The PDK used here is ASAP7 with modified .lib files: the timing, capacitance and power values were changed, while the .lef, .gds and wire RC files are unchanged. All results below are for the modified .lib, and differ from what the original PDK gives.

--- src/rtl/skipjack_block_packer.sv ---
`timescale 1ns/1ps
// skipjack_block_packer
// Packs bytes from the UART receive AXI-Stream into 64-bit plaintext blocks
// for the Skipjack cipher. The first byte received lands in bits [63:56].
// A partial block that sits idle for TIMEOUT_CYCLES clocks is either padded
// out with PAD_BYTE and sent, or discarded, depending on PAD_ENABLE.
//
// Ports:
//   clk            single clock
//   rst_n          synchronous active-low reset
//   s_axis_tdata   byte from the UART receiver
//   s_axis_tvalid  byte valid
//   s_axis_tready  packer can accept a byte (high only while collecting)
//   m_axis_tdata   64-bit block to the cipher
//   m_axis_tvalid  block valid
//   m_axis_tready  cipher accepts the block
//   byte_cnt       bytes held in the current block, 0..8
//   pad_count      blocks sent with padding (saturating)
//   drop_count     partial blocks discarded (saturating)
module skipjack_block_packer #(
  parameter int unsigned TIMEOUT_CYCLES = 1_000_000,
  parameter bit          PAD_ENABLE     = 1'b1,
  parameter logic [7:0]  PAD_BYTE       = 8'h00
) (
  input  logic        clk,
  input  logic        rst_n,
  input  logic [7:0]  s_axis_tdata,
  input  logic        s_axis_tvalid,
  output logic        s_axis_tready,
  output logic [63:0] m_axis_tdata,
  output logic        m_axis_tvalid,
  input  logic        m_axis_tready,
  output logic [3:0]  byte_cnt,
  output logic [15:0] pad_count,
  output logic [15:0] drop_count
);

  localparam int unsigned IDLE_W      = 24;
  localparam int unsigned CNT_W       = 4;
  localparam int unsigned STAT_W      = 16;
  localparam int unsigned BLOCK_BYTES = 8;

  localparam logic [IDLE_W-1:0] TIMEOUT_LIM = IDLE_W'(TIMEOUT_CYCLES);
  localparam logic [CNT_W-1:0]  LAST_CNT    = CNT_W'(BLOCK_BYTES - 1);
  localparam logic [STAT_W-1:0] STAT_MAX    = '1;

  typedef enum logic [1:0] {
    COLLECT = 2'd0,
    PAD     = 2'd1,
    OUT     = 2'd2
  } state_t;

  state_t            state;
  logic [IDLE_W-1:0] idle_cnt;

  logic byte_acc_c;
  logic partial_c;
  logic timeout_c;

  // Handshake and timeout qualifiers for the current cycle.
  always_comb begin
    byte_acc_c = s_axis_tvalid & s_axis_tready;
    partial_c  = (state == COLLECT) && (byte_cnt != '0) && (byte_cnt <= LAST_CNT);
    // Fires on the cycle the idle counter would reach the limit; an accepted
    // byte in that same cycle takes priority.
    timeout_c  = partial_c && !byte_acc_c &&
                 ((idle_cnt + IDLE_W'(1)) == TIMEOUT_LIM);
  end

  // Packer state machine with all outputs registered.
  always_ff @(posedge clk) begin
    if (!rst_n) begin
      state         <= COLLECT;
      idle_cnt      <= '0;
      byte_cnt      <= '0;
      m_axis_tdata  <= '0;
      m_axis_tvalid <= 1'b0;
      s_axis_tready <= 1'b1;
      pad_count     <= '0;
      drop_count    <= '0;
    end else begin
      case (state)
        COLLECT: begin
          if (byte_acc_c) begin
            m_axis_tdata <= {m_axis_tdata[55:0], s_axis_tdata};
            byte_cnt     <= byte_cnt + CNT_W'(1);
            idle_cnt     <= '0;
            if (byte_cnt == LAST_CNT) begin
              state         <= OUT;
              m_axis_tvalid <= 1'b1;
              s_axis_tready <= 1'b0;
            end
          end else if (partial_c) begin
            if (timeout_c) begin
              idle_cnt <= '0;
              if (PAD_ENABLE != 1'b0) begin
                state         <= PAD;
                s_axis_tready <= 1'b0;
              end else begin
                byte_cnt <= '0;
                if (drop_count != STAT_MAX) begin
                  drop_count <= drop_count + STAT_W'(1);
                end
              end
            end else begin
              idle_cnt <= idle_cnt + IDLE_W'(1);
            end
          end
        end

        // One fill byte per cycle until the block is full.
        PAD: begin
          m_axis_tdata <= {m_axis_tdata[55:0], PAD_BYTE};
          byte_cnt     <= byte_cnt + CNT_W'(1);
          if (byte_cnt == LAST_CNT) begin
            state         <= OUT;
            m_axis_tvalid <= 1'b1;
            if (pad_count != STAT_MAX) begin
              pad_count <= pad_count + STAT_W'(1);
            end
          end
        end

        // Block held stable until the cipher takes it.
        OUT: begin
          if (m_axis_tready) begin
            state         <= COLLECT;
            m_axis_tvalid <= 1'b0;
            s_axis_tready <= 1'b1;
            byte_cnt      <= '0;
            idle_cnt      <= '0;
          end
        end

        default: begin
          state         <= COLLECT;
          m_axis_tvalid <= 1'b0;
          s_axis_tready <= 1'b1;
          byte_cnt      <= '0;
          idle_cnt      <= '0;
        end
      endcase
    end
  end

endmodule

--- config.mk ---
export PLATFORM = asap7
export DESIGN_NAME = skipjack_block_packer
export DESIGN_NICKNAME = d
export VERILOG_FILES = /design/src/rtl/skipjack_block_packer.sv
export SDC_FILE = /design/constraint.sdc
export NUM_CORES = 1
export LEC_CHECK = 0
export ABC_AREA = 1
export BUFFER_PORTS_ARGS = -buffer_cell BUFx3_ASAP7_75t_R
export CORE_ASPECT_RATIO = 0.7
export CORE_UTILIZATION = 35
export CORNER = TC
export DETAILED_ROUTE_END_ITERATION = 8
export GPL_TIMING_DRIVEN = 0
export PLACE_DENSITY_LB_ADDON = 0.1
export RECOVER_POWER = 100
export SKIP_LAST_GASP = 1
export SLEW_MARGIN = 20
export SYNTH_ARGS = -nofsm -noshare
export SYNTH_HDL_FRONTEND = slang
export SYNTH_SLANG_ARGS = --single-unit
export TC_NLDM_LIB_FILES = /design/modified/asap7sc7p5t_AO_RVT_TT_nldm_211120.lib /design/modified/asap7sc7p5t_INVBUF_RVT_TT_nldm_220122.lib /design/modified/asap7sc7p5t_OA_RVT_TT_nldm_211120.lib /design/modified/asap7sc7p5t_SIMPLE_RVT_TT_nldm_211120.lib /design/modified/asap7sc7p5t_SEQ_RVT_TT_nldm_220123.lib
--- constraint.sdc ---
# times in ps, capacitances in fF
create_clock -name clk -period 890 [get_ports clk]
set_input_delay 44.5 -clock clk [delete_from_list [all_inputs] [get_ports clk]]
set_output_delay 44.5 -clock clk [all_outputs]
set_load 5 [all_outputs]
--- asap7_excerpts/config.mk ---
# From asap7/config.mk (excerpt)
# A value set with ?= is a default, which the design's own settings replace.
export DONT_USE_CELLS          = *x1p*_ASAP7* *xp*_ASAP7*
export DONT_USE_CELLS          += SDF* ICG*
export IO_PLACER_H             ?= M4
export IO_PLACER_V             ?= M5
export PLACE_DENSITY ?= 0.60
export MIN_ROUTING_LAYER       ?= M2
export MIN_CLK_ROUTING_LAYER   ?= M4
export MAX_ROUTING_LAYER       ?= M7
--- asap7_excerpts/tech.lef ---
# From asap7/lef/asap7_tech_1x_201209.lef (excerpt)
LAYER M1
  TYPE ROUTING ;
  DIRECTION VERTICAL ;
  PITCH 0.036 ;
  WIDTH 0.018 ;
END M1
LAYER M2
  TYPE ROUTING ;
  DIRECTION HORIZONTAL ;
  WIDTH 0.018 ;
  PITCH 0.045 0.036 ;
END M2
LAYER M3
  TYPE ROUTING ;
  DIRECTION VERTICAL ;
  PITCH 0.036 ;
  WIDTH 0.018 ;
END M3
LAYER M4
  TYPE ROUTING ;
  DIRECTION HORIZONTAL ;
  PITCH 0.048 ;
  WIDTH 0.024 ;
END M4
LAYER M5
  TYPE ROUTING ;
  DIRECTION VERTICAL ;
  PITCH 0.048 ;
  WIDTH 0.024 ;
END M5
LAYER M6
  TYPE ROUTING ;
  DIRECTION HORIZONTAL ;
  PITCH 0.064 ;
  WIDTH 0.032 ;
END M6
LAYER M7
  TYPE ROUTING ;
  DIRECTION VERTICAL ;
  PITCH 0.064 ;
  WIDTH 0.032 ;
  TYPE ROUTING ;
  DIRECTION VERTICAL ;
END M7
# From asap7/lef/asap7sc7p5t_28_R_1x_220121a.lef (excerpt)
SITE asap7sc7p5t
  CLASS CORE ;
  SIZE 0.054 BY 0.270 ;
END asap7sc7p5t
--- asap7_excerpts/setRC.tcl ---
# From asap7/setRC.tcl (excerpt)
# kohm/um and fF/um, for estimates until the routed wires are extracted.
set_layer_rc -layer M2 -resistance 4.62311E-02 -capacitance 1.84542E-01
set_layer_rc -layer M3 -resistance 3.63251E-02 -capacitance 1.53955E-01
set_layer_rc -layer M4 -resistance 2.03083E-02 -capacitance 1.89434E-01
set_layer_rc -layer M5 -resistance 1.93005E-02 -capacitance 1.71593E-01
set_layer_rc -layer M6 -resistance 1.18619E-02 -capacitance 1.76146E-01
set_layer_rc -layer M7 -resistance 1.25311E-02 -capacitance 1.47030E-01
set_wire_rc -signal -resistance 3.23151E-02 -capacitance 1.73323E-01
set_wire_rc -clock -resistance 5.13971E-02 -capacitance 1.44549E-01
--- asap7_excerpts/modified/cells.lib ---
/* modified .lib: these are not the original PDK's values */
/* Excerpt of the modified library that the flow read. Cells: for some kinds of gate, the type with
   the most total area after synthesis of run 1. It also covers part of the worst setup path after
   synthesis of run 1. Some of that path's arcs have their delay table, with only the index points
   near the path's slews and loads. The other tables are samples, cut to their first index points.
   All files have the units and conditions of the first. Other cells, attributes and tables are
   omitted. */
/* /design/modified/asap7sc7p5t_AO_RVT_TT_nldm_211120.lib (modified) */
library (asap7sc7p5t_AO_RVT_TT_nldm_211120) {
  delay_model : table_lookup;
  capacitive_load_unit (1,ff);
  leakage_power_unit : "1pW";
  time_unit : "1ps";
  voltage_unit : "1V";
  nom_voltage : 0.7;
  lu_table_template (delay_template_7x7_x1) {
    variable_1 : input_net_transition;
    variable_2 : total_output_net_capacitance;
  }
  cell (AOI21x1_ASAP7_75t_R) {
    area : 0.11664;
    leakage_power () {
      value : 76.1754;
    }
    pin (Y) {
      direction : output;
      function : "(!A1 * !B) + (!A2 * !B)";
      timing () {
        related_pin : "A2";
        timing_sense : negative_unate;
        timing_type : combinational;
        cell_rise (delay_template_7x7_x1) {
          index_1 ("5, 10, 20");
          index_2 ("0.36, 0.72, 1.44");
          values ( \
            "10.6677, 12.4066, 15.8298", \
            "12.348, 14.0659, 17.5313", \
            "15.0876, 17.0807, 20.7753" \
          );
        }
      }
    }
    pin (A1) {
      direction : input;
      capacitance : 0.979018;
    }
    pin (A2) {
      direction : input;
      capacitance : 0.847694;
    }
    pin (B) {
      direction : input;
      capacitance : 0.998246;
    }
  }
}
/* /design/modified/asap7sc7p5t_INVBUF_RVT_TT_nldm_220122.lib (modified) */
library (asap7sc7p5t_INVBUF_RVT_TT_nldm_211120) {
  lu_table_template (delay_template_7x7_x1) {
    variable_1 : input_net_transition;
    variable_2 : total_output_net_capacitance;
  }
  cell (BUFx2_ASAP7_75t_R) {
    area : 0.0729;
    leakage_power () {
      value : 77.7628;
    }
    pin (Y) {
      direction : output;
      function : "A";
    }
    pin (A) {
      direction : input;
      capacitance : 0.587707;
    }
  }
  cell (BUFx6f_ASAP7_75t_R) {
    area : 0.1458;
    pin (Y) {
      direction : output;
      function : "A";
      timing () {
        related_pin : "A";
        timing_sense : positive_unate;
        timing_type : combinational;
        cell_rise (delay_template_7x7_x1) {
          index_1 ("20, 40");
          index_2 ("5.76, 11.52, 23.04");
          values ( \
            "29.8785, 35.6037, 46.322", \
            "36.7074, 42.4956, 53.2675" \
          );
        }
      }
    }
    pin (A) {
      direction : input;
      capacitance : 1.32316;
    }
  }
  cell (INVx1_ASAP7_75t_R) {
    area : 0.04374;
    leakage_power () {
      value : 41.9502;
    }
    pin (Y) {
      direction : output;
      function : "!A";
    }
    pin (A) {
      direction : input;
      capacitance : 0.700519;
    }
  }
  cell (INVx2_ASAP7_75t_R) {
    area : 0.05832;
    pin (Y) {
      direction : output;
      function : "!A";
      timing () {
        related_pin : "A";
        timing_sense : negative_unate;
        timing_type : combinational;
        cell_fall (delay_template_7x7_x1) {
          index_1 ("10, 20, 40");
          index_2 ("1.44, 2.88, 5.76");
          values ( \
            "8.0407, 10.8233, 15.9601", \
            "10.5546, 14.2751, 19.9174", \
            "13.8598, 19.0022, 26.6547" \
          );
        }
      }
    }
    pin (A) {
      direction : input;
      capacitance : 1.34788;
    }
  }
}
/* /design/modified/asap7sc7p5t_OA_RVT_TT_nldm_211120.lib (modified) */
library (asap7sc7p5t_OA_RVT_TT_nldm_211120) {
  lu_table_template (delay_template_7x7_x1) {
    variable_1 : input_net_transition;
    variable_2 : total_output_net_capacitance;
  }
  power_lut_template (power_template_7x7_x1) {
    variable_1 : input_transition_time;
    variable_2 : total_output_net_capacitance;
  }
  cell (OA21x2_ASAP7_75t_R) {
    area : 0.10206;
    leakage_power () {
      value : 133.367;
    }
    pin (Y) {
      direction : output;
      function : "(A1 * B) + (A2 * B)";
      timing () {
        related_pin : "A1";
        timing_sense : positive_unate;
        timing_type : combinational;
        cell_rise (delay_template_7x7_x1) {
          index_1 ("5, 10");
          index_2 ("1.44, 2.88, 5.76");
          values ( \
            "24.6108, 28.9139, 36.3824", \
            "26.3854, 30.6855, 38.1448" \
          );
        }
      }
      internal_power () {
        related_pin : "B";
        when : "(!A1 * A2)";
        rise_power (power_template_7x7_x1) {
          index_1 ("5, 10");
          index_2 ("1.44, 2.88, 5.76");
          values ( \
            "0.171632, 0.179926, 0.188341", \
            "0.167973, 0.176017, 0.184647" \
          );
        }
      }
    }
    pin (A1) {
      direction : input;
      capacitance : 0.449294;
    }
    pin (A2) {
      direction : input;
      capacitance : 0.473762;
    }
    pin (B) {
      direction : input;
      capacitance : 0.46385;
    }
  }
}
/* /design/modified/asap7sc7p5t_SIMPLE_RVT_TT_nldm_211120.lib (modified) */
library (asap7sc7p5t_SIMPLE_RVT_TT_nldm_211120) {
  lu_table_template (delay_template_7x7_x1) {
    variable_1 : input_net_transition;
    variable_2 : total_output_net_capacitance;
  }
  power_lut_template (power_template_7x7_x1) {
    variable_1 : input_transition_time;
    variable_2 : total_output_net_capacitance;
  }
  cell (AND2x2_ASAP7_75t_R) {
    area : 0.08748;
    leakage_power () {
      value : 157.275;
    }
    pin (Y) {
      direction : output;
      function : "(A * B)";
      timing () {
        related_pin : "A";
        timing_sense : positive_unate;
        timing_type : combinational;
        cell_rise (delay_template_7x7_x1) {
          index_1 ("5, 10, 20");
          index_2 ("1.44, 2.88, 5.76");
          values ( \
            "21.78, 25.7962, 32.774", \
            "23.1376, 27.1417, 34.1464", \
            "25.7251, 29.7224, 36.7091" \
          );
        }
      }
    }
    pin (A) {
      direction : input;
      capacitance : 0.512326;
    }
    pin (B) {
      direction : input;
      capacitance : 0.557901;
    }
  }
  cell (NAND2x1_ASAP7_75t_R) {
    area : 0.08748;
    leakage_power () {
      value : 47.4425;
    }
    pin (Y) {
      direction : output;
      function : "(!A) + (!B)";
      timing () {
        related_pin : "B";
        timing_sense : negative_unate;
        timing_type : combinational;
        cell_rise (delay_template_7x7_x1) {
          index_1 ("10, 20");
          index_2 ("0.72, 1.44, 2.88, 5.76");
          values ( \
            "10.3652, 13.432, 19.4231, 31.204", \
            "13.5746, 17.1155, 23.1045, 34.8334" \
          );
        }
      }
      internal_power () {
        related_pin : "B";
        rise_power (power_template_7x7_x1) {
          index_1 ("5, 10");
          index_2 ("0.72, 1.44, 2.88");
          values ( \
            "0.199712, 0.207656, 0.214091", \
            "0.191855, 0.198079, 0.205279" \
          );
        }
      }
    }
    pin (A) {
      direction : input;
      capacitance : 0.792146;
    }
    pin (B) {
      direction : input;
      capacitance : 0.792265;
    }
  }
  cell (NOR2x1_ASAP7_75t_R) {
    area : 0.08748;
    leakage_power () {
      value : 43.4933;
    }
    pin (Y) {
      direction : output;
      function : "(!A * !B)";
      timing () {
        related_pin : "A";
        timing_sense : negative_unate;
        timing_type : combinational;
        cell_fall (delay_template_7x7_x1) {
          index_1 ("20, 40");
          index_2 ("0.72, 1.44, 2.88");
          values ( \
            "15.7101, 18.8908, 24.4918", \
            "20.8256, 25.2884, 32.2747" \
          );
        }
      }
    }
    pin (A) {
      direction : input;
      capacitance : 1.12152;
    }
    pin (B) {
      direction : input;
      capacitance : 1.13924;
    }
  }
  cell (OR3x1_ASAP7_75t_R) {
    area : 0.08748;
    leakage_power () {
      value : 50.3811;
    }
    pin (Y) {
      direction : output;
      function : "(A) + (B) + (C)";
      timing () {
        related_pin : "A";
        timing_sense : positive_unate;
        timing_type : combinational;
        cell_rise (delay_template_7x7_x1) {
          index_1 ("5, 10");
          index_2 ("0.72, 1.44, 2.88");
          values ( \
            "26.0772, 32.0754, 43.4742", \
            "29.3616, 35.3484, 46.7652" \
          );
        }
      }
    }
    pin (A) {
      direction : input;
      capacitance : 0.644745;
    }
    pin (B) {
      direction : input;
      capacitance : 0.602838;
    }
    pin (C) {
      direction : input;
      capacitance : 0.603149;
    }
  }
  cell (TIELOx1_ASAP7_75t_R) {
    area : 0.04374;
    leakage_power () {
      value : 1.55625;
    }
    pin (L) {
      direction : output;
      function : "0";
    }
  }
  cell (XOR2x2_ASAP7_75t_R) {
    area : 0.16038;
    leakage_power () {
      value : 260.832;
    }
    pin (Y) {
      direction : output;
      function : "(A * !B) + (!A * B)";
      timing () {
        related_pin : "A";
        timing_sense : positive_unate;
        timing_type : combinational;
        when : "!B";
        cell_rise (delay_template_7x7_x1) {
          index_1 ("5, 10, 20");
          index_2 ("1.44, 2.88");
          values ( \
            "30.9084, 36.1503", \
            "32.527, 37.7654", \
            "35.5282, 40.7422" \
          );
        }
      }
    }
    pin (A) {
      direction : input;
      capacitance : 0.801128;
    }
    pin (B) {
      direction : input;
      capacitance : 0.845667;
    }
  }
}
/* /design/modified/asap7sc7p5t_SEQ_RVT_TT_nldm_220123.lib (modified) */
library (asap7sc7p5t_SEQ_RVT_TT_nldm_220123) {
  lu_table_template (delay_template_7x7) {
    variable_1 : input_net_transition;
    variable_2 : total_output_net_capacitance;
  }
  power_lut_template (passive_power_template_7x1) {
    variable_1 : input_transition_time;
  }
  cell (DFFHQNx1_ASAP7_75t_R) {
    area : 0.2916;
    leakage_power () {
      value : 126.355;
    }
    pin (QN) {
      direction : output;
      function : "IQN";
      timing () {
        related_pin : "CLK";
        timing_sense : non_unate;
        timing_type : rising_edge;
        cell_rise (delay_template_7x7) {
          index_1 ("5, 10");
          index_2 ("1.44, 2.88, 5.76, 11.52");
          values ( \
            "79.7081, 91.9301, 112.424, 148.821", \
            "82.3741, 94.5988, 115.09, 151.487" \
          );
        }
      }
    }
    pin (CLK) {
      direction : input;
      capacitance : 0.550694;
      internal_power () {
        when : "(!D * !QN)";
        fall_power (passive_power_template_7x1) {
          index_1 ("5, 10, 20");
          values ( \
            "0.877971, 0.87272, 0.863694" \
          );
        }
      }
    }
    pin (D) {
      direction : input;
      capacitance : 0.648234;
    }
    ff (IQN,IQNN) {
      clocked_on : "CLK";
      next_state : "!D";
    }
  }
}
# results with the modified .lib
Word level (Yosys, flattened, before mapping)
Cells that the tools add are included.

Bits in registers: 112. Input port bits: 12. Output and inout port bits: 102. Logic and storage cells: 63.

$add $sub $neg: 3. Order comparisons: 1. Equal/unequal tests: 10. Mux-type cells: 26. Bitwise operators: 2. Reductions and logical operators: 14.

Operator list (count): $pmux 64 s2 (1); $mux 24 (4); $pmux 24 s3 (1); $mux 64 (1); $add 24x1->24 const B (1); $eq 24x20->1 const B (1); $add 16x1->16 const B (1); $ne 16x16->1 const B (1); $pmux 4 s3 (1); $mux 2 (5); $reduce_and 3->1 (3); $mux 1 (8); $mux 4 (2); $ne 3x3->1 const B (2); $pmux 1 s3 (2); $pmux 2 s3 (1); $reduce_and 5->1 (1); $add 4x1->4 const B (1); $eq 4x3->1 const B (1); $le 4x3->1 const B (1); $logic_and 1x1->1 (4); $ne 2x2->1 const B (2); $reduce_and 2->1 (2); $reduce_bool 4->1 (1); 8 further kinds (8).

Logic depth before layout (Yosys ltp)
Gate-level depths: netlist of run 1.

Depth in word-level cells: 9. Gate-level depth with buffers: 16. Gate-level depth less buffers: 16.

Worst setup path after synthesis of run 1
OpenSTA, ideal clock, no wires.

Kind: reg-to-reg. Start point: register idle_cnt[5]. End point: register idle_cnt[0]. Library setup time: 30.8 ps. Arrival time: 421.2 ps. Slack: 438.0 ps. Cell stages (with the launch flop): 17. Path through: DFFHQNx1 -> NOR2x2 -> NAND2x2 -> NOR2x1 -> NAND2x2 -> INVx2 -> NAND2x1 -> NAND2x1 -> NAND2x1 -> INVx1 -> NAND2x1 -> NOR2x1 -> AOI21x1 -> BUFx6f -> BUFx6f -> NAND2x1 -> AOI21x1.

Cells in the longest elaborated chain, start to end: 7.

RTL lines: from (decl) (line 54) `logic [IDLE_W-1:0] idle_cnt;`; from (signal assigned) (line 106) `idle_cnt <= idle_cnt + IDLE_W'(1);`; $add 24x1->24 (line 67) `((idle_cnt + IDLE_W'(1)) == TIMEOUT_LIM);`; $eq 24x20->1 (line 67); $logic_and 1x1->1 (line 66) `timeout_c = partial_c && !byte_acc_c &&`; $mux 24 (line 94) `if (timeout_c) begin`; $mux 24 (line 93) `end else if (partial_c) begin`; $mux 24 (line 84) `if (byte_acc_c) begin`; $pmux 24 s3 (line 82) `case (state)`.

Every way passes these cells. The select of a mux whose other input is x is not followed. A chain may end at the register's enable or synchronous reset.

Worst setup path in the final report of run 1
Ends and elaborated chain as after synthesis.

Cells and area after synthesis of run 1, for the excerpt's cell types
Cells by type: DFFHQNx1 (count 112, area of all instances 32.659 µm²); OA21x2 (count 116, area of all instances 11.839 µm²); NAND2x1 (count 80, area of all instances 6.998 µm²); INVx1 (count 144, area of all instances 6.299 µm²); NOR2x1 (count 42, area of all instances 3.674 µm²); AOI21x1 (count 30, area of all instances 3.499 µm²); BUFx2 (count 43, area of all instances 3.135 µm²); AND2x2 (count 20, area of all instances 1.750 µm²); XOR2x2 (count 7, area of all instances 1.123 µm²); BUFx6f (count 2, area of all instances 0.292 µm²); INVx2 (count 5, area of all instances 0.292 µm²); OR3x1 (count 2, area of all instances 0.175 µm²); TIELOx1 (count 1, area of all instances 0.044 µm²); other types (20) (count 122, area of all instances 15.630 µm²); all cells (count 726, area of all instances 87.407 µm²).

Cell delays on the worst setup path before layout of run 1
OpenSTA, ideal clock, no wires.

Kind: reg-to-reg. Clock arrival at the launching flip-flop: 0.0 ps.

Arc by arc: DFFHQNx1 (timing arc CLK -> QN, edges rise -> rise, slew at the input 0.0 ps, fanout 4, output load 4.77 fF, cell delay 102.7 ps); NOR2x2 (timing arc A -> Y, edges rise -> fall, slew at the input 81.0 ps, fanout 2, output load 3.11 fF, cell delay 34.6 ps); NAND2x2 (timing arc A -> Y, edges fall -> rise, slew at the input 36.0 ps, fanout 3, output load 4.49 fF, cell delay 28.2 ps); NOR2x1 (timing arc A -> Y, edges rise -> fall, slew at the input 32.3 ps, fanout 1, output load 1.63 fF, cell delay 23.7 ps); NAND2x2 (timing arc B -> Y, edges fall -> rise, slew at the input 24.7 ps, fanout 5, output load 4.47 fF, cell delay 22.2 ps); INVx2 (timing arc A -> Y, edges rise -> fall, slew at the input 28.4 ps, fanout 2, output load 1.58 fF, cell delay 12.4 ps); NAND2x1 (timing arc B -> Y, edges fall -> rise, slew at the input 13.1 ps, fanout 1, output load 0.79 fF, cell delay 11.7 ps); NAND2x1 (timing arc A -> Y, edges rise -> fall, slew at the input 15.3 ps, fanout 2, output load 1.49 fF, cell delay 12.5 ps); NAND2x1 (timing arc B -> Y, edges fall -> rise, slew at the input 16.2 ps, fanout 1, output load 0.70 fF, cell delay 12.3 ps); INVx1 (timing arc A -> Y, edges rise -> fall, slew at the input 15.2 ps, fanout 1, output load 0.79 fF, cell delay 10.2 ps); NAND2x1 (timing arc B -> Y, edges fall -> rise, slew at the input 10.5 ps, fanout 2, output load 1.78 fF, cell delay 15.0 ps); NOR2x1 (timing arc A -> Y, edges rise -> fall, slew at the input 23.4 ps, fanout 1, output load 0.98 fF, cell delay 17.8 ps); AOI21x1 (timing arc A1 -> Y, edges fall -> rise, slew at the input 17.7 ps, fanout 1, output load 1.32 fF, cell delay 18.6 ps); BUFx6f (timing arc A -> Y, edges rise -> rise, slew at the input 25.5 ps, fanout 10, output load 10.37 fF, cell delay 36.4 ps); BUFx6f (timing arc A -> Y, edges rise -> rise, slew at the input 26.6 ps, fanout 10, output load 10.10 fF, cell delay 36.5 ps); NAND2x1 (timing arc B -> Y, edges rise -> fall, slew at the input 26.1 ps, fanout 1, output load 0.85 fF, cell delay 11.8 ps); AOI21x1 (timing arc A2 -> Y, edges fall -> rise, slew at the input 13.5 ps, fanout 1, output load 0.65 fF, cell delay 14.8 ps).

Arrival time: 421.2 ps. Data required time: 859.2 ps. Slack: 438.0 ps.

# results with the modified .lib
==> results of run 1 <==
==> cells by family after synthesis <==
group                     Yosys count  synth area share
and+or+nand+nor                   210             0.253
AOI/OAI and AO/OA                 198             0.240
buffers and inverters             197             0.118
DFF                               112             0.374
xor gates and xnor gates            8            0.0148
other                               1          0.000500
==> stage by stage <==
step,utilization,instances,setup slack [ps]
2_1_floorplan,-,741,438
3_3_place_gp,0.407,934,397
3_5_place_dp,0.407,934,398
4_1_cts,0.422,969,385
5_1_grt,0.415,969,274
6_report,0.415,969,305
==> layout make-up <==
type,instances,area (um2),area share
Buffer,47,3.48,0.0344
Clock buffer,10,0.991,0.00978
Clock inverter,6,1.27,0.0125
Inverter,150,6.66,0.0657
Multi-Input combinational cell,416,44.2,0.436
Sequential cell,112,32.7,0.322
Tap cell,96,2.80,0.0276
Tie cell,16,0.700,0.00690
Timing Repair Buffer,116,8.62,0.0850
==> cells in the final DEF, fill, tap and decap left out, drive strengths merged <==
cell     count
NOR3         2
AND5         1
AND3        12
BUF        173
AND2        20
OAI22        1
AO32         8
OR3          2
INV        153
CKINVDC      3
AOI21       30
DFFHQN     112
AOI221       2
OA21       116
NAND2       88
XOR2         8
TIELO       16
AO21        24
NOR2        47
AND4         2
AOI211       1
OR2          1
NAND3       35
OA211        1
OAI21       15
==> critical path: cells and delay by family (launching register included) <==
kind,cells,cell delay [ps]
flip-flops,1,125
AO/OA/AOI/OAI,2,34
AND/OR/NAND/NOR,11,261
buffers and inverters,2,136
==> power groups by stage <==
stage / logic, W / clock network (W) / registers, W
3_3_place_gp: 0.000116 / 0 / 0.000270
2_1_floorplan: 0.0000867 / 0 / 0.000270
3_5_place_dp: 0.000116 / 0 / 0.000270
4_1_cts: 0.000118 / 0.0000926 / 0.000260
5_1_grt: 0.000117 / 0.0000973 / 0.000260
6_report: 0.000112 / 0.0000905 / 0.000260
==> layer usage <==
layer | vias to the layer above | GRT usage
M7 | - | 0
M6 | 0 | 0
M5 | 0 | 0.0178
M4 | 65 | 0.0257
M3 | 276 | 0.124
M2 | 3377 | 0.193
M1 | 2527 | -
==> worst max-delay path by stage <==
stage | start | to | slack [ps] | cells past startpoint
after global routing | idle_cnt[5]$_SDFFE_PN0P_ | idle_cnt[0]$_SDFFE_PN0P_ | 274 | 15
final | idle_cnt[5]$_SDFFE_PN0P_ | idle_cnt[0]$_SDFFE_PN0P_ | 305 | 15
after CTS | idle_cnt[0]$_SDFFE_PN0P_ | idle_cnt[21]$_SDFFE_PN0P_ | 385 | 16
after detailed placement | idle_cnt[5]$_SDFFE_PN0P_ | idle_cnt[0]$_SDFFE_PN0P_ | 398 | 16
after floorplan | idle_cnt[5]$_SDFFE_PN0P_ | idle_cnt[0]$_SDFFE_PN0P_ | 438 | 16
after global placement | idle_cnt[5]$_SDFFE_PN0P_ | idle_cnt[0]$_SDFFE_PN0P_ | 397 | 16
==> state kept, by name, summed over array words and instances (netlist names) <==
register       cells
s_axis_tready      1
idle_cnt          24
m_axis_tdata      64
pad_count         16
m_axis_tvalid      1
byte_cnt           4
state              2
==> run summary, run 1 <==
The flow ran to the end, and the final reports show no timing, DRC or antenna violations. After clock tree synthesis, the repair step resized 0 gates. The clock passes through at most 2 buffers.

The top metal layer carrying routed signals is M5. The tools report the TritonCTS buffer count as 9. Cell with the most instances after synthesis: INVx1. Kind of start point of the critical path: a flip-flop.

Synthesis instantiated 33 different standard cells from the library. The detailed router's first-iteration violation count came out at 121. The part of the power in the clock network was 0.196. The path with the worst hold slack has its endpoint at state[1]$_SDFFE_PN0P_. The cell repeated most along the worst path is NAND2x1.

Summed over all failing endpoints, the final setup total negative slack is 0 ps. After synthesis the cells add up to 87.4 um2. The final standard cell area without fillers was 101 um2. The worst slack on hold paths was 6.93 ps. Endpoint of the worst register-to-register path: idle_cnt[0]$_SDFFE_PN0P_. Entering global routing, the biggest net connects 21 pins.

Among all flip-flop cells after synthesis, the most frequent one is DFFHQNx1. At the pin with the least slew margin, the transition time is 104 ps. The startpoint identified for the worst hold timing path is m_axis_tready. Highest-delay cell along the critical path: DFFHQNx1. On the worst path, the slowest cell contributes a delay of 125 ps.

Final period demand of the worst path: 585 ps. Power spread over the standard cell area amounts to 4550 nW/um2. DFFHQNx1 takes more of the synthesized area than any other cell.

Setup repair after global routing left no endpoint under its margin. The register-to-register setup slack was 305 ps. Synthesis produced 726 cells. The tools report the I/O pin count as 114.

After floorplanning, the core was sized to cover 244 um2. The startpoint identified for the worst register-to-register timing path is idle_cnt[5]$_SDFFE_PN0P_. Post-CTS timing repair inserted 0 buffers for setup. The worst setup path is captured at a flip-flop. The share of flip-flops with an asynchronous set or reset after synthesis came out at 0. Ranked by total cell area, the synthesized netlist is headed by DFFHQNx1, OA21x2, NAND2x1. The logs give 105 ps for the insertion delay of the later-clocked pin in the worst-skew pair and 0.000462 W for the overall power consumption.

The cell sitting at the root of the clock tree is a BUFx4. The register bit total from synthesis came out at 112. Cell internal power was estimated by the tool at 0.000326 W. Sorting the synthesized cells by how often they occur yields INVx1, OA21x2, DFFHQNx1. The share of the synthesized area in the top cell type works out to 0.374.

For the headroom to the max-slew limit, the log shows 0.676. The tools report the wire length on M3 as 793 um. The tools report the global-route congestion overflow total as 0.

Across the run, the number of max-cap violations was 0. The part of the total power dissipated in combinational logic came out at 0.242. The per-cell routed wire length works out to 1.96 um.

The detail route stage leaves a number of antenna-violating nets equal to 0. Counting the fill cells in the layout gives 1,292. The area growth from synthesis to layout works out to 16.0%. TritonCTS built the clock tree.

CTS saw 112 sinks. Highest achievable clock rate: 1710 MHz. The run gives 0.0735 as the total global routing track utilization. The net switching fraction of the power works out to 0.294. The tools report the register share of total power as 0.562.

The critical path goes through NOR2x2, NAND2x1, NOR2x1, NAND2x1, NAND2x1, NAND2x1, NAND2x1, NOR2x1, NAND2x1, NOR2x1, AOI21x1, BUFx2, BUFx2, NAND2x1, AOI21x1. Fraction of layout instances using a drive strength above 1: 0.392. The worst endpoint data arrival time is 662 ps, and the number of port buffers is 97.

The final-stage net count was 880. The pre-antenna-repair detailed-routing pass consisted of 3 iterations. After detailed routing, the M4 layer carries 132 um of wire. The floorplan step defined a die boundary enclosing 318 um2. For the global-route wire length before repair, the log shows 2980 um.

The weighted congestion reported at the end of routability-driven placement came out at 0.581. The analysis attributes to cell leakage a power of 57.2 nW. The floorplan step set the die width to 20.9 um.

The count of endpoints failing hold in the final timing report was 0; the count of unresolved DRC violations after routing was 0. Clock-pin slew was measured on the worst setup and hold paths at 50 ps. The detailed router put a total of 925 um of wire on M2.

The synthesized area divided by synthesized cell count is 0.120 um2, and the effective utilization at floorplan is 0.358. The tightest min-delay check is of the input port to flip-flop type. Number of warnings printed during yosys synthesis: 1. For the worst flop-to-flop path, the logic depth is 15.

The startpoint-to-endpoint class of the critical path is flip-flop to flip-flop. Counting instances, the worst hold path has a depth of 5. After legalization and detailed placement, the total HPWL measured 1480 um.

The count of hold-fix buffers inserted at cts was 19; the register area share after synthesis was 0.374. For the final routed wirelength across all metal layers, the log shows 1900 um. Setup violations remaining at the end of the flow were counted as 0.

The via count normalized by instance count is 6.44, and the worst-path maximum fanout is 10. Standard-cell row count: 48. The final count of pins violating max slew is 0, and the required time reported for the critical path endpoint is 968 ps. The tools report the worst voltage drop across the vdd grid as 0.00132 V. The H-tree generated during clock tree synthesis spans 3 levels.

The diode insertion count for antenna repair is 0, and the total number of vias is 6,245. The ratio of final minimum period to clock period works out to 0.657. The vertical die dimension is 15.2 um. The largest clock skew in the final design is 11.5 ps.

The instance area after placement is 99.3 um2. The analysis attributes to net switching a power of 0.000136 W. The number of global-route vias before repair is 5,825.
(Power assumes the default switching activity.)
==> run 2: changes to the inputs <==
--- a/config.mk
+++ b/config.mk
@@ -5,7 +5,7 @@
 export SDC_FILE = /design/constraint.sdc
 export NUM_CORES = 1
 export LEC_CHECK = 0
-export ABC_AREA = 1
+export ABC_AREA = 0
 export BUFFER_PORTS_ARGS = -buffer_cell BUFx3_ASAP7_75t_R
 export CORE_ASPECT_RATIO = 0.7
 export CORE_UTILIZATION = 35
==> constraint.sdc (replaced) <==
# times in ps, capacitances in fF
create_clock -name clk -period 521 [get_ports clk]
set_input_delay 26.05 -clock clk [delete_from_list [all_inputs] [get_ports clk]]
set_output_delay 26.05 -clock clk [all_outputs]
set_load 5 [all_outputs]
# results with the modified .lib
==> run summary, run 2 <==
For the post-route setup TNS, the log shows -4832 ps (was 0 ps). The number of port buffers is 97 (unchanged). The global-route congestion overflow total was 0 (unchanged). The run gives 114 (unchanged) as the I/O pin count.

Register area share after synthesis: 0.396 (was 0.374). The critical path capture point type is a flip-flop (unchanged). The detailed router's first-iteration violation count came out at 170 (was 121). Weighted congestion reported at the end of routability-driven placement: 0.560 (was 0.581). Most frequent cells after synthesis: BUFx2, DFFHQNx1, INVx1 (was INVx1, OA21x2, DFFHQNx1). The ratio of final minimum period to clock period came out at 1.39 (was 0.657).

Count of unresolved DRC violations after routing: 0 (unchanged). The most common library cell in the layout ignoring fill and taps was BUFx2 (unchanged). For the sequential cell area, the log shows 32.7 um2 (about the same). Cell types occupying the most area after synthesis: DFFHQNx1, BUFx2, OA211x2 (was DFFHQNx1, OA21x2, NAND2x1). The tools report the kind of start point of the critical path as a flip-flop (unchanged). The insertion delay of the later-clocked pin in the worst-skew pair is 102 ps (was 105 ps), and the fraction of layout instances using a drive strength above 1 is 0.487 (was 0.392). The tools report the number of inserted filler cells in the final layout as 1,273 (was 1,292). Register with the highest flop count: m_axis_tdata (unchanged). Total number of vias: 6,391 (was 6,245). The checks that failed: setup timing. For the instance area after placement, the log shows 94.5 um2 (was 99.3 um2).

For the total die area, the log shows 302 um2 (was 318 um2). The total iterations of the first detailed-routing run was 3 (unchanged); the final-stage net count was 879 (was 880). For the worst voltage drop across the vdd grid, the log shows 0.00221 V (was 0.00132 V).

The worst-path maximum fanout is 6 (was 10). The highest achievable clock rate came out at 1380 MHz (was 1710 MHz). TritonCTS built the clock tree. The remaining antenna violation count was 0 (unchanged); the core footprint was 232 um2 (was 244 um2). The share of flip-flops with an asynchronous set or reset after synthesis is 0 (unchanged), and the worst slack on hold paths is 4.89 ps (was 6.93 ps). The via count normalized by instance count works out to 6.62 (was 6.44). Commonest non-fill, non-tap cells in the layout: BUFx2, DFFHQNx1, INVx1 (was BUFx2, INVx1, OA21x2). The clock-pin slew on the worst setup and hold paths works out to 48 ps (was 50 ps). The primary flip-flop cell chosen by synthesis mapping is DFFHQNx1 (unchanged). The per-cell routed wire length was 1.99 um (was 1.96 um). Synthesized area divided by synthesized cell count: 0.120 um2 (about the same). The logs give 47 (was 48) for the standard-cell row count and 2970 um (was 2980 um) for the global-route wire length before repair. The tools report the headroom to the max-slew limit as 0.692 (was 0.676). The tools report the number of warnings printed during yosys synthesis as 1 (unchanged).

For the half-perimeter wire length after detailed placement, the log shows 1410 um (was 1480 um). Buffer cell driving the clock tree root: BUFx4 (unchanged). Register bit total from synthesis: 112 (unchanged).

The final core area utilization was 0.429 (was 0.415); the power per cell area was 7960 nW/um2 (was 4550 nW/um2). The area of the multi-input gates was 35.7 um2 (was 44.2 um2); the largest clock skew in the final design was 9.40 ps (was 11.5 ps). The cell taking the most area after synthesis is DFFHQNx1 (unchanged).

The logs give 0 (unchanged) for the final count of pins violating max slew and 63.8 nW (was 57.2 nW) for the static leakage power. For the final routed wirelength across all metal layers, the log shows 1930 um (was 1900 um). The logs give 5,691 (was 5,825) for the number of global-route vias before repair and 36 (was 0) for the setup violation total in the final timing report.

The tools report the final standard cell area without fillers as 99.7 um2 (was 101 um2). The required time reported for the critical path endpoint came out at 625 ps (was 968 ps). The worst min-delay path category is input port to flip-flop (unchanged). The flow ran to the end, but the final reports show violations. The count of endpoints failing hold in the final timing report is 0 (unchanged), and the vertical die dimension is 14.9 um (was 15.2 um). The share of the synthesized area in the top cell type came out at 0.396 (was 0.374). The transition at the pin with the smallest max-transition slack came out at 98.5 ps (was 104 ps). The flip-flop count of the largest register after layout is 64 (unchanged), and the overall power consumption is 0.000793 W (was 0.000462 W).

The clock tree buffer depth was 2 (unchanged); the number of sinks handled by clock tree synthesis was 112 (unchanged). The worst endpoint data arrival time is 828 ps (was 662 ps). Cell with the most instances after synthesis: BUFx2 (was INVx1). For the largest net degree at the start of global routing, the log shows 20 (was 21). Top flop regs: m_axis_tdata: 64 flops, idle_cnt: 24 flops, pad_count: 16 flops (unchanged).

The run gives 0.355 (was 0.358) as the effective utilization at floorplan. The area growth from synthesis to layout was 20.8% (was 16.0%). The run gives 33 (unchanged) as the number of distinct library cells after synthesis. The total global routing track utilization is 0.0765 (was 0.0735), and the diode insertion count for antenna repair is 0 (unchanged). The run gives -203 ps (was 305 ps) as the worst path setup slack after routing.

The startpoint-to-endpoint class of the critical path was flip-flop to flip-flop (unchanged). The tools report the netlist area before placement as 82.6 um2 (was 87.4 um2). The run gives 0 (unchanged) as the max capacitance violation total. The final period demand of the worst path was 724 ps (was 585 ps); the width of the die was 20.4 um (was 20.9 um). The deepest level of the CTS H-tree was 3 (unchanged). Setup repair after global routing could not meet its margin everywhere. The tools report the number of instances in the synthesized netlist as 687 (was 726).

The TritonCTS buffer count is 9 (unchanged).
[run 2: cell count changes after synthesis, sizes merged, moves of 43 or more]
| cell | previous run | this run |
|---|---|---|
| OA211 | 1 | 63 |
| INV | 150 | 106 |
| NAND2 | 88 | 17 |
| AO21 | 24 | 67 |
| OA21 | 116 | 13 |
| BUF | 47 | 123 |
[run 2: area by class of cell]
cell class | count | area share
Multi-Input combinational cell | 345 | 0.358
Sequential cell | 112 | 0.328
Timing Repair Buffer | 162 | 0.129
Buffer | 115 | 0.0855
Inverter | 106 | 0.0465
Tap cell | 94 | 0.0275
Clock buffer | 11 | 0.0111
Clock inverter | 5 | 0.00760
Tie cell | 16 | 0.00702
[run 2: per-layer routing]
layer | wire (um) | track usage | up-vias
M7 | 0 | 0 | -
M1 | - | - | 2567
M3 | 826 | 0.134 | 319
M4 | 155 | 0.0240 | 60
M5 | 48 | 0.0177 | 0
M6 | 0 | 0 | 0
M2 | 896 | 0.200 | 3445
[run 2: logic make-up after synthesis]
family,after synthesis,synth area share
buffers and inverters,229,0.173
AO/OA/AOI/OAI,176,0.227
AND/OR/NAND/NOR,155,0.176
flip-flops,112,0.396
XOR/XNOR,14,0.0272
other,1,0.000530
[run 2: worst max-delay path: stages (launching register included)]
cell and delay [ps]:
DFFHQNx1 100, OR4x1 109, OR2x2 79, OR5x1 97
OR5x1 96, OR5x1 96, OA21x2 40, OA21x2 35
BUFx6f 30, BUFx6f 28, AND3x1 19
[run 2: final timing paths]
check                                              start                      endpoint  slack (ps)  depth (start not counted)
worst max-delay path            idle_cnt[5]$_SDFFE_PN0P_      idle_cnt[9]$_SDFFE_PN0P_        -203                         10
worst min-delay path                     s_axis_tdata[0]  m_axis_tdata[0]$_SDFFE_PN0P_           5                          5
worst max register to register  idle_cnt[5]$_SDFFE_PN0P_      idle_cnt[9]$_SDFFE_PN0P_        -203                         10
worst min register to register  idle_cnt[1]$_SDFFE_PN0P_      idle_cnt[1]$_SDFFE_PN0P_          91                          2
[run 2: what timing repair did]
item,4_1_cts,5_1_grt
setup buffers,26,13
endpoints found under the hold margin,18,0
resized for setup,14,2
setup endpoints to repair,39,37
pin swaps,28,25
hold buffers,26,0
[run 2: where the power goes]
group / switching (W) / internal [W]
logic: 0.000113 / 0.0000889
clock network: 0.000103 / 0.0000472
registers: 0.00000690 / 0.000434
total: 0.000223 / 0.000570
[run 2: through the flow]
stage / cells / worst slack [ps]
after floorplan: 702 / -258
after global placement: 893 / -299
after detailed placement: 893 / -294
after CTS: 954 / -212
after global routing: 966 / -220
final: 966 / -203
==> run 3: changes to the inputs <==
--- a/config.mk
+++ b/config.mk
@@ -8,6 +8,7 @@
 export ABC_AREA = 0
 export BUFFER_PORTS_ARGS = -buffer_cell BUFx3_ASAP7_75t_R
 export CORE_ASPECT_RATIO = 0.7
+export CORE_MARGIN = 3
 export CORE_UTILIZATION = 35
 export CORNER = TC
 export DETAILED_ROUTE_END_ITERATION = 8
# results with the modified .lib
==> run summary, run 3 (synthesis results as in run 2) <==
The number of inserted filler cells in the final layout is 1,252 (was 1,273). The worst hold endpoint is byte_cnt[3]$_SDFFE_PN0P_ (was m_axis_tdata[0]$_SDFFE_PN0P_). The run finished, with violations left. The width of the die was 24.4 um (was 20.4 um). The worst min-delay path category is input port to flip-flop (unchanged).

TritonCTS built the clock tree. For the part of the total power dissipated in combinational logic, the log shows 0.258 (was 0.254). Fraction of layout instances using a drive strength above 1: 0.490 (was 0.487).

Weighted congestion reported at the end of routability-driven placement: 0.546 (was 0.560). The run gives 103 ps (was 102 ps) as the insertion delay of the later-clocked pin in the worst-skew pair. The most common library cell in the layout ignoring fill and taps is BUFx2 (unchanged).

Setup repair after global routing could not meet its margin everywhere. The number of global-route vias before repair was 5,812 (was 5,691). The register share of total power is 0.560 (was 0.556), and the net switching fraction of the power is 0.282 (was 0.281). The ratio of final minimum period to clock period works out to 1.39 (about the same).

The area growth from synthesis to layout is 21.0% (was 20.8%). The via count normalized by instance count came out at 6.64 (was 6.62). The internal power contribution is 0.000565 W (was 0.000570 W), and the final count of pins violating max slew is 0 (unchanged). Vertical die dimension: 18.9 um (was 14.9 um). Top flop regs: m_axis_tdata: 64 flops, idle_cnt: 24 flops, pad_count: 16 flops (unchanged). For the power spent charging and discharging nets, the log shows 0.000222 W (was 0.000223 W). The startpoint-to-endpoint class of the critical path was flip-flop to flip-flop (unchanged). The diode insertion count for antenna repair was 0 (unchanged); the count of unresolved DRC violations after routing was 0 (unchanged). The number of port buffers is 97 (unchanged). The count of endpoints failing hold in the final timing report is 0 (unchanged), and the detailed router's first-iteration violation count is 70 (was 170). The register with the highest flop count was m_axis_tdata (unchanged). The headroom to the max-slew limit came out at 0.695 (was 0.692). The global-route congestion overflow total is 0 (unchanged). The hold path startpoint was m_axis_tready (was s_axis_tdata[0]). The endpoint of the worst register-to-register path was s_axis_tready$_SDFFE_PN1P_ (was idle_cnt[9]$_SDFFE_PN0P_). For the overall power consumption, the log shows 0.000787 W (was 0.000793 W).

Worst voltage drop across the vdd grid: 0.00228 V (was 0.00221 V). The half-perimeter wire length after detailed placement was 1670 um (was 1410 um); the deepest level of the CTS H-tree was 3 (unchanged). The total iterations of the first detailed-routing run is 4 (was 3).

Worst reg2reg path startpoint: idle_cnt[11]$_SDFFE_PN0P_ (was idle_cnt[5]$_SDFFE_PN0P_). The cell depth of the worst flop-to-flop path is 10 (unchanged). The final core area utilization is 0.440 (was 0.429), and the worst path setup slack after routing is -202 ps (was -203 ps).

The number of instances on the worst hold path works out to 4 (was 5). The transition at the pin with the smallest max-transition slack was 97.7 ps (was 98.5 ps); the clock-pin slew on the worst setup and hold paths was 53 ps (was 48 ps). The per-cell routed wire length was 2.27 um (was 1.99 um); the core footprint was 227 um2 (was 232 um2). The power per cell area is 7880 nW/um2 (was 7960 nW/um2). Final routed wirelength across all metal layers: 2200 um (was 1930 um).

The tools report the largest clock skew in the final design as 10.8 ps (was 9.40 ps). The post-route setup TNS was -4602 ps (was -4832 ps); the remaining antenna violation count was 0 (unchanged). Final period demand of the worst path: 723 ps (was 724 ps). The tools report the total number of vias as 6,435 (was 6,391). The required time reported for the critical path endpoint was 625 ps (about the same); the max capacitance violation total was 0 (unchanged). The I/O pin count came out at 114 (unchanged).

The logs give 112 (unchanged) for the number of sinks handled by clock tree synthesis and 9 (unchanged) for the TritonCTS buffer count. The flip-flop count of the largest register after layout was 64 (unchanged); the clock tree buffer depth was 2 (unchanged). The global-route wire length before repair came out at 3270 um (was 2970 um).

Commonest non-fill, non-tap cells in the layout: BUFx2, DFFHQNx1, INVx1 (unchanged). Static leakage power: 64.2 nW (was 63.8 nW). The tools report the total global routing track utilization as 0.0563 (was 0.0765). The worst-path maximum fanout works out to 5 (was 6). The run gives -202 ps (was -203 ps) as the register-to-register setup slack. The kind of start point of the critical path was a flip-flop (unchanged). The part of the power in the clock network is 0.182 (was 0.190). Violated checks: setup timing (unchanged). The logs give 1380 MHz (about the same) for the highest achievable clock rate and 19 (was 20) for the largest net degree at the start of global routing.

The standard-cell row count is 46 (was 47). The worst endpoint data arrival time is 827 ps (was 828 ps). Effective utilization at floorplan: 0.363 (was 0.355). For the final-stage net count, the log shows 885 (was 879).

The tools report the buffer cell driving the clock tree root as BUFx4 (unchanged). The total die area was 459 um2 (was 302 um2). The setup violation total in the final timing report was 34 (was 36). The critical path capture point type was a flip-flop (unchanged).
-- run 3: cell count changes in the layout (fill, tap and decap cells not counted), sizes merged --
cell / previous run / this run
BUF: 288 / 293
-- run 3: stage by stage --
| step | instances | setup slack (ps) | hold slack, ps | instance area, um2 |
|---|---|---|---|---|
| final | 969 | -202 | 5.83 | 99.9 |
| after global routing | 969 | -218 | 5.04 | 99.9 |
| after CTS | 960 | -204 | 1.30 | 100 |
| after detailed placement | 891 | -297 | 72.2 | 94.4 |
| after global placement | 891 | -297 | 72.0 | 94.4 |
| after floorplan | 702 | -258 | 50.6 | 83.3 |
-- run 3: area by class of cell --
| cell class | count | area [um2] | area share |
|---|---|---|---|
| buffer | 116 | 8.68 | 0.0868 |
| clock buffer | 10 | 0.991 | 0.00992 |
| clock inverter | 5 | 0.729 | 0.00730 |
| inverter | 106 | 4.65 | 0.0465 |
| multi-input combinational | 345 | 35.7 | 0.357 |
| sequential | 112 | 32.7 | 0.327 |
| tap | 92 | 2.68 | 0.0268 |
| tie | 16 | 0.700 | 0.00700 |
| timing repair buffer | 167 | 13.1 | 0.131 |
-- run 3: power groups by stage --
stage	clock (W)	combinational [W]	sequential, W
3_5_place_dp	0	0.000205	0.000460
4_1_cts	0.000146	0.000213	0.000441
3_3_place_gp	0	0.000204	0.000460
2_1_floorplan	0	0.000152	0.000459
6_report	0.000143	0.000203	0.000441
5_1_grt	0.000152	0.000214	0.000442
-- run 3: worst max-delay path by stage --
stage	cells past startpoint	endpoint	startpoint
2_1_floorplan	12	idle_cnt[19]$_SDFFE_PN0P_	idle_cnt[10]$_SDFFE_PN0P_
3_3_place_gp	12	idle_cnt[22]$_SDFFE_PN0P_	idle_cnt[11]$_SDFFE_PN0P_
3_5_place_dp	12	idle_cnt[22]$_SDFFE_PN0P_	idle_cnt[11]$_SDFFE_PN0P_
4_1_cts	10	s_axis_tready$_SDFFE_PN1P_	idle_cnt[11]$_SDFFE_PN0P_
5_1_grt	9	s_axis_tready$_SDFFE_PN1P_	idle_cnt[2]$_SDFFE_PN0P_
6_report	10	s_axis_tready$_SDFFE_PN1P_	idle_cnt[11]$_SDFFE_PN0P_
-- run 3: metal layers --
layer  wire length (um)  track usage
M4                  216       0.0267
M3                  949       0.0984
M7                    0            0
M6                    0            0
M2                  963        0.135
M5                   75       0.0146
-- run 3: worst max-delay path, stage by stage (launching register included) --
cell	delay, ps
DFFHQNx2	111
OR5x1	106
BUFx6f	37
OR5x1	108
OR3x1	86
XNOR2x2	49
OR5x1	75
OA21x2	41
BUFx6f	30
OR3x1	55
AO21x1	30
-- run 3: repair_timing --
item / in CTS / in global routing
hold endpoints to repair: 17 / 0
resized for setup: 9 / 1
pin swaps: 30 / 23
hold buffers: 25 / 0
setup buffers: 35 / 12
endpoints found under the setup margin: 39 / 38
